**config.mk**
```make
export PLATFORM = ihp-sg13g2
export DESIGN_NAME = riu_sequencer
export DESIGN_NICKNAME = d
export VERILOG_FILES = /design/src/rtl/riu_sequencer.sv
export SDC_FILE = /design/constraint.sdc
export NUM_CORES = 1
export LEC_CHECK = 0
export ABC_AREA = 1
export CORE_MARGIN = 18
export CORE_UTILIZATION = 25
export DETAILED_ROUTE_END_ITERATION = 8
export DONT_BUFFER_PORTS = 1
export HOLD_SLACK_MARGIN = 0.05
export SYNTH_ARGS = -nofsm -noshare
export SYNTH_HDL_FRONTEND = slang
export SYNTH_SLANG_ARGS = --single-unit
export TNS_END_PERCENT = 30
```
**constraint.sdc**
```tcl
create_clock -name clk -period 5.3 [get_ports clk]
set_input_delay 1.06 -clock clk [delete_from_list [all_inputs] [get_ports clk]]
set_output_delay 1.06 -clock clk [all_outputs]
set_load 0.1 [all_outputs]
```
**src/rtl/riu_sequencer.sv**
```systemverilog
// riu_sequencer: multi-cycle control sequencer for RV32 R / I-ALU / LUI / AUIPC.
// Fetches over a req/ack handshake, then walks DECODE -> EXEC -> WB.
// Any encoding outside the supported set parks the sequencer in TRAP until reset.
module riu_sequencer #(
  parameter logic [31:0] RESET_PC = 32'h0000_0000
) (
  input  logic        clk,
  input  logic        rst,
  input  logic        run,
  output logic        imem_req,
  output logic [31:0] imem_addr,
  input  logic        imem_ack,
  input  logic [31:0] imem_rdata,
  output logic [31:0] instr,
  input  logic [6:0]  opcode,
  input  logic [2:0]  funct3,
  input  logic [6:0]  funct7,
  output logic [31:0] pc,
  output logic [3:0]  alu_op,
  output logic        alu_src_imm,
  output logic [1:0]  wb_sel,
  output logic        rf_we,
  output logic        retired,
  output logic [31:0] retire_count,
  output logic        trap
);

  typedef enum logic [2:0] {
    StIdle,
    StFetch,
    StDecode,
    StExec,
    StWb,
    StTrap
  } state_e;

  localparam logic [6:0] OpReg   = 7'b0110011;
  localparam logic [6:0] OpImm   = 7'b0010011;
  localparam logic [6:0] OpLui   = 7'b0110111;
  localparam logic [6:0] OpAuipc = 7'b0010111;

  localparam logic [6:0] F7Zero  = 7'b0000000;
  localparam logic [6:0] F7Alt   = 7'b0100000;

  state_e      state_q, state_d;
  logic [31:0] pc_q, pc_d;
  logic [31:0] instr_q, instr_d;
  logic [3:0]  alu_op_q, alu_op_d;
  logic        alu_src_imm_q, alu_src_imm_d;
  logic [1:0]  wb_sel_q, wb_sel_d;
  logic [31:0] retire_count_q, retire_count_d;

  logic        dec_legal;
  logic [3:0]  dec_alu_op;
  logic        dec_src_imm;
  logic [1:0]  dec_wb_sel;

  // Classify the held instruction from the externally decoded fields.
  always_comb begin
    dec_legal   = 1'b0;
    dec_alu_op  = 4'h0;
    dec_src_imm = 1'b0;
    dec_wb_sel  = 2'b00;
    case (opcode)
      OpReg: begin
        dec_legal  = (funct7 == F7Zero) ||
                     ((funct7 == F7Alt) && ((funct3 == 3'b000) || (funct3 == 3'b101)));
        dec_alu_op = {funct7[5], funct3};
      end
      OpImm: begin
        dec_src_imm = 1'b1;
        // Only shift-right uses the qualifier; ADDI's imm bit 10 must not select SUB.
        dec_alu_op  = {(funct3 == 3'b101) && funct7[5], funct3};
        case (funct3)
          3'b001:  dec_legal = (funct7 == F7Zero);
          3'b101:  dec_legal = (funct7 == F7Zero) || (funct7 == F7Alt);
          default: dec_legal = 1'b1;
        endcase
      end
      OpLui: begin
        dec_legal  = 1'b1;
        dec_wb_sel = 2'b01;
      end
      OpAuipc: begin
        dec_legal  = 1'b1;
        dec_wb_sel = 2'b10;
      end
      default: dec_legal = 1'b0;
    endcase
  end

  // Next-state and register updates for the sequencer.
  always_comb begin
    state_d        = state_q;
    pc_d           = pc_q;
    instr_d        = instr_q;
    alu_op_d       = alu_op_q;
    alu_src_imm_d  = alu_src_imm_q;
    wb_sel_d       = wb_sel_q;
    retire_count_d = retire_count_q;
    unique case (state_q)
      StIdle: begin
        if (run) state_d = StFetch;
      end
      StFetch: begin
        if (imem_ack) begin
          instr_d = imem_rdata;
          state_d = StDecode;
        end
      end
      StDecode: begin
        if (dec_legal) begin
          alu_op_d      = dec_alu_op;
          alu_src_imm_d = dec_src_imm;
          wb_sel_d      = dec_wb_sel;
          state_d       = StExec;
        end else begin
          state_d = StTrap;
        end
      end
      StExec: begin
        state_d = StWb;
      end
      StWb: begin
        pc_d           = pc_q + 32'd4;
        retire_count_d = retire_count_q + 32'd1;
        state_d        = run ? StFetch : StIdle;
      end
      StTrap: begin
        state_d = StTrap;
      end
      default: begin
        state_d = StIdle;
      end
    endcase
  end

  // State and datapath-control registers.
  always_ff @(posedge clk or posedge rst) begin
    if (rst) begin
      state_q        <= StIdle;
      pc_q           <= RESET_PC;
      instr_q        <= 32'h0;
      alu_op_q       <= 4'h0;
      alu_src_imm_q  <= 1'b0;
      wb_sel_q       <= 2'b00;
      retire_count_q <= 32'h0;
    end else begin
      state_q        <= state_d;
      pc_q           <= pc_d;
      instr_q        <= instr_d;
      alu_op_q       <= alu_op_d;
      alu_src_imm_q  <= alu_src_imm_d;
      wb_sel_q       <= wb_sel_d;
      retire_count_q <= retire_count_d;
    end
  end

  // Moore outputs decoded from state and registered fields.
  always_comb begin
    imem_req     = (state_q == StFetch);
    imem_addr    = pc_q;
    instr        = instr_q;
    pc           = pc_q;
    alu_op       = alu_op_q;
    alu_src_imm  = alu_src_imm_q;
    wb_sel       = wb_sel_q;
    rf_we        = (state_q == StWb);
    retired      = (state_q == StWb);
    retire_count = retire_count_q;
    trap         = (state_q == StTrap);
  end

endmodule

```
# ---- Word level (Yosys, flattened, before mapping)
# Index checks and enable logic that the tools add are counted.
# Widths: inputs -> output; s select.
dict set report classes {
  add_sub_neg 2
  eq_ne 14
  n_mux 10
  n_reduce_logical 12
}
# operator count
set ops {}
lappend ops {{$add 32x1->32 const B} 1}
lappend ops {{$add 32x3->32 const B} 1}
lappend ops {{$eq 7x6->1 const B} 3}
lappend ops {{$pmux 3 s6} 1}
lappend ops {{$eq 7x5->1 const B} 2}
lappend ops {{$eq 3x3->1 const B} 3}
lappend ops {{$mux 3} 3}
lappend ops {{$pmux 4 s2} 1}
lappend ops {{$logic_not 7->1} 1}
lappend ops {{$eq 3x1->1 const B} 2}
lappend ops {{$eq 3x2->1 const B} 2}
lappend ops {{$logic_not 3->1} 2}
lappend ops {{$reduce_and 2->1} 3}
lappend ops {{$pmux 2 s2} 1}
lappend ops {{$logic_or 1x1->1} 3}
lappend ops {{$pmux 1 s3} 1}
lappend ops {{$logic_and 1x1->1} 2}
lappend ops {{$mux 1} 2}
lappend ops {{$ne 2x1->1 const B} 1}
lappend ops {{$ne 2x2->1 const B} 1}
lappend ops {{$pmux 1 s2} 1}
lappend ops {{$reduce_or 2->1} 1}
dict set report totals {
  register_bits 106
  in_bits 53
  output_inout_bits 139
  wordCells 45
}

# ---- Longest topological paths before layout
dict set report depth {
  ltp_word 7
  depth_mapped 11
  mapped_depth_nobuf 11
}

# ---- Worst setup path after synthesis
# Ideal clock, no wire load.
dict set report synth_timing {
  path_kind {reg2out}
  start {register state_q[1]}
  end {output port rf_we}
  t_arrival_ns 1.397
  required_ns 4.240
  path_slack_ns 2.843
  stages_incl_launch_ff 6
  path_cell_list {dfrbpq_1 nor2_2 nand2_1 inv_1 buf_1 buf_1}
}
dict set report synth_between {
  elab_chain_cells 1
}
# item line_no
set synth_rtl {}
lappend synth_rtl {{start, declared} 45} ;# state_e state_q, state_d;
lappend synth_rtl {{start signal, assigned} 141} ;# state_q <= StIdle;
lappend synth_rtl {{start signal, assigned} 149} ;# state_q <= state_d;
lappend synth_rtl {{$eq 3x3->1} --}
lappend synth_rtl {{end, declared} 22} ;# output logic rf_we,
# No other way between the ends.

# ---- Worst setup path in the final report
dict set report layout_timing {
  start {register pc_q[12], in the netlist imem_addr[12]}
  end {register pc_q[31], in the netlist imem_addr[31]}
}
dict set report layout_between {
  elab_chain_cells 1
}
# item line_no
set layout_rtl {}
lappend layout_rtl {{start, declared} 46} ;# logic [31:0] pc_q, pc_d;
lappend layout_rtl {{start signal, assigned} 150} ;# pc_q <= pc_d;
lappend layout_rtl {{$add 32x3->32} 125} ;# pc_d = pc_q + 32'd4;
# No other way between the ends.
# A chain may end at the register's enable or synchronous reset.

==> results.toml <==
[run_status]
status = "complete, but fails checks"
violations = "fanout limit"

[clock_tree]
numClockSinks = 104
clock_latency_ns = 0.30
h-tree-depth = 4
post_cts.repair.setup_buffers = 0
cts_buffers = 17
cts_hold_buffers = 0
clk_pin_slew_worst_paths_ns = 0.03
root_buffer = "buf_8"
cts_tree = "done"
clock_path_buffers = 2
cts_resized = 0

[timing]
fin_setup_tns_ns = 0
period_needed_ns = 2.91
rsz0062_at_grt = "no"
max_freq_mhz = 344
clock_skew_ns = 0.0102
relSlewSlack_pct = 42.8
finalCritPeriodShare_pct = 54.9
hold_viol_final = 0
setup-violations-final = 0
drv_fanout = 1
slew_violations = 0
worst_slew_pin_slew_ns = 1.43

[setup_path]
cp_data_arrival_time_ns = 3.09
cp.depth = 11
path_delay_family = "simple AND/OR/NAND/NOR gates"
cp-start-kind = "register"
cp_num_buf_inv = 1
r2r-start = "imem_addr[12]$_DFFE_PP0P_"
cpPeakStageDelay_ns = 0.74
crit_start = "imem_addr[12]$_DFFE_PP0P_"
cpMostUsedCell = "nor3_2"
crit_type = "reg -> reg"
crit_chain = "inv_1, nor3_2, nand2_1, nor3_2, nand4_1, nor3_2, nand4_1, nor3_2, nand3_1, nand2_1, nand2_1"
worstPathRequired_ns = 5.48
cp-end-kind = "register"
cp_max_fo = 5
reg2reg_depth = 11
cp_slowest_cell = "dfrbpq_1"

[grt]
grt_remaining_overflow = 0
metal3_usage_pct = 7.86
use_metal4_pct = 0
use_metal2_pct = 11.8
grt_use_total_pct = 4.80
antenna_found_initial = 0
grt_busiest_layer = "Metal2"
grt_pass1_vias = 3065
grt_max_degree = 17
grt_pass1_wl_microns = 24900

[hold_path]
hp-class = "reg -> reg"
hold_depth = 2
worstHoldStart = "state_q[0]$_DFFE_PP0P_"

[placed_design]
io_buffers = 0
dpl.hpwl_microns = 14100
placed_area_sq_um = 8260
place_inst = 413
place_congestion = 0.547

[final_layout]
antenna_cells = 0
regArea_sq_um = 5090
final_common_cell = "dfrbpq_1"
fin_util_pct = 27.4
syn_to_final_growth_pct = 8.17
final_cell_mix = "dfrbpq_1 (104), inv_1 (54), xnor2_1 (37), mux2_1 (32)"
fin_cells = 438
drive_above_1_share_pct = 6.85
final_area_sq_um = 9050
multi_input_area_sq_um = 2710
fill_cells = 2171
nets = 485

[yosys]
synth_compound_area_share_pct = 2.99
ys_warn_count = 1
synth_comb_area_leader = "simple AND/OR/NAND/NOR gates"
synth.distinct_cells = 26
netlist_instances = 428
synthSimpleGateAreaFrac_pct = 14.5
post_synth_mux_area_share_pct = 6.94
yosys.area_share.xor_xnor_pct = 7.98
netlist_area_sq_um = 8370
synth.avg_cell_area_sq_um = 19.6
synth-seq-cells = 104
seq_area_frac_synth_pct = 60.9

[drt]
remaining_drc_errors = 0
ant_nets = 0
routed-via-count = 2887
drtPass1Iterations = 4
avgRoutedWirePerCell_microns = 39.2
viasPerCell = 6.59
drt-initial-drc-count = 112
wl_microns = 17200

[die]
die_height_microns = 219
fp.dieW_microns = 219
initial_core_util_pct = 25.3
nWellTaps = 0
placement_rows = 48
core_sq_um = 33100
die-area_sq_um = 47900
num_io_pins = 192

[job]
drv_cap = 0

[power_and_ir_drop]
pwr_density_cell_nw_per_um2 = 328
ir_drop_mv = 7.34
power.leakage_nw = 1560
total_power_w = 0.00297
## power breakdown
part,switching (W),total (W),internal [W]
Sequential,0.000712,0.00201,0.00130
Combinational,0.000138,0.000265,0.000127
Clock,0.000234,0.000692,0.000456
Total,0.00108,0.00297,0.00188
## logic make-up (layout without fill, tap and decap cells)
kind of cell              count (synthesis)  in the layout
AOI/OAI and AO/OA                        27             27
DFF                                     104            104
xor gates and xnor gates                 46             46
and+or+nand+nor                         130            130
muxes                                    32             32
other                                     1              4
buffers and inverters                    88             95
## through the flow
stage	setup WS (ns)	hold WS, ns
floorplan	2.24	0.330
global placement	2.48	0.344
detailed placement	2.39	0.366
CTS	2.37	0.379
global route	2.15	0.400
finish	2.39	0.372
## state kept, by name, summed over array words and instances, names as in the netlist
register      flops
instr            32
retire_count     32
imem_addr        30
alu_op            4
state_q           3
wb_sel            2
alu_src_imm       1
## worst register-to-register path, stage by stage, from the launching register on
cell	delay, ns
dfrbpq_1	0.74
inv_1	0.27
nor3_2	0.14
nand2_1	0.11
nor3_2	0.14
nand4_1	0.36
nor3_2	0.26
nand4_1	0.26
nor3_2	0.25
nand3_1	0.14
nand2_1	0.07
nand2_1	0.06
## layer usage
| layer | routed length (microns) | vias up |
|---|---|---|
| Metal5 | 0 | - |
| Metal4 | 103 | 0 |
| Metal3 | 7820 | 35 |
| Metal1 | - | 1464 |
| Metal2 | 9260 | 1388 |
## layout make-up
class	instances	share of cell area, %
Sequential cell	104	56.3
Multi-Input combinational cell	235	29.9
Clock buffer	17	8.28
Inverter	47	2.85
Timing Repair Buffer	23	1.84
Clock inverter	8	0.481
Tie cell	4	0.321
## worst paths after layout
kind,endpoint,slack (ns)
min,state_q[0]$_DFFE_PP0P_,0.37
min reg2reg,state_q[0]$_DFFE_PP0P_,0.37
max,imem_addr[31]$_DFFE_PP0P_,2.39
max reg2reg,imem_addr[31]$_DFFE_PP0P_,2.39
max in group asynchronous,instr[22]$_DFFE_PP0P_,3.53
min in group asynchronous,retire_count[31]$_DFFE_PP0P_,1.22
## Yosys cell counts
library cell / instances / area, sq um
nand2b_1: 3 / 27.2
nor2_2: 2 / 21.8
nand4_1: 13 / 142
nor3_1: 14 / 127
nor4_1: 4 / 43.5
inv_1: 46 / 250
nand3_1: 16 / 145
o21ai_1: 4 / 36.3
inv_2: 1 / 7.26
tielo: 1 / 7.26
nor2_1: 23 / 167
nand2_1: 23 / 167
mux2_1: 32 / 581
xnor2_1: 37 / 537
nand2_2: 2 / 21.8
nor3_2: 8 / 131
and4_1: 1 / 14.5
xor2_1: 9 / 131
and3_1: 2 / 25.4
a21oi_1: 22 / 200
dfrbpq_1: 104 / 5090
buf_1: 41 / 298
a221oi_1: 1 / 14.5
and2_1: 4 / 36.3
nand3b_1: 2 / 25.4
nor2b_1: 13 / 118
(Power assumes the default switching activity.)
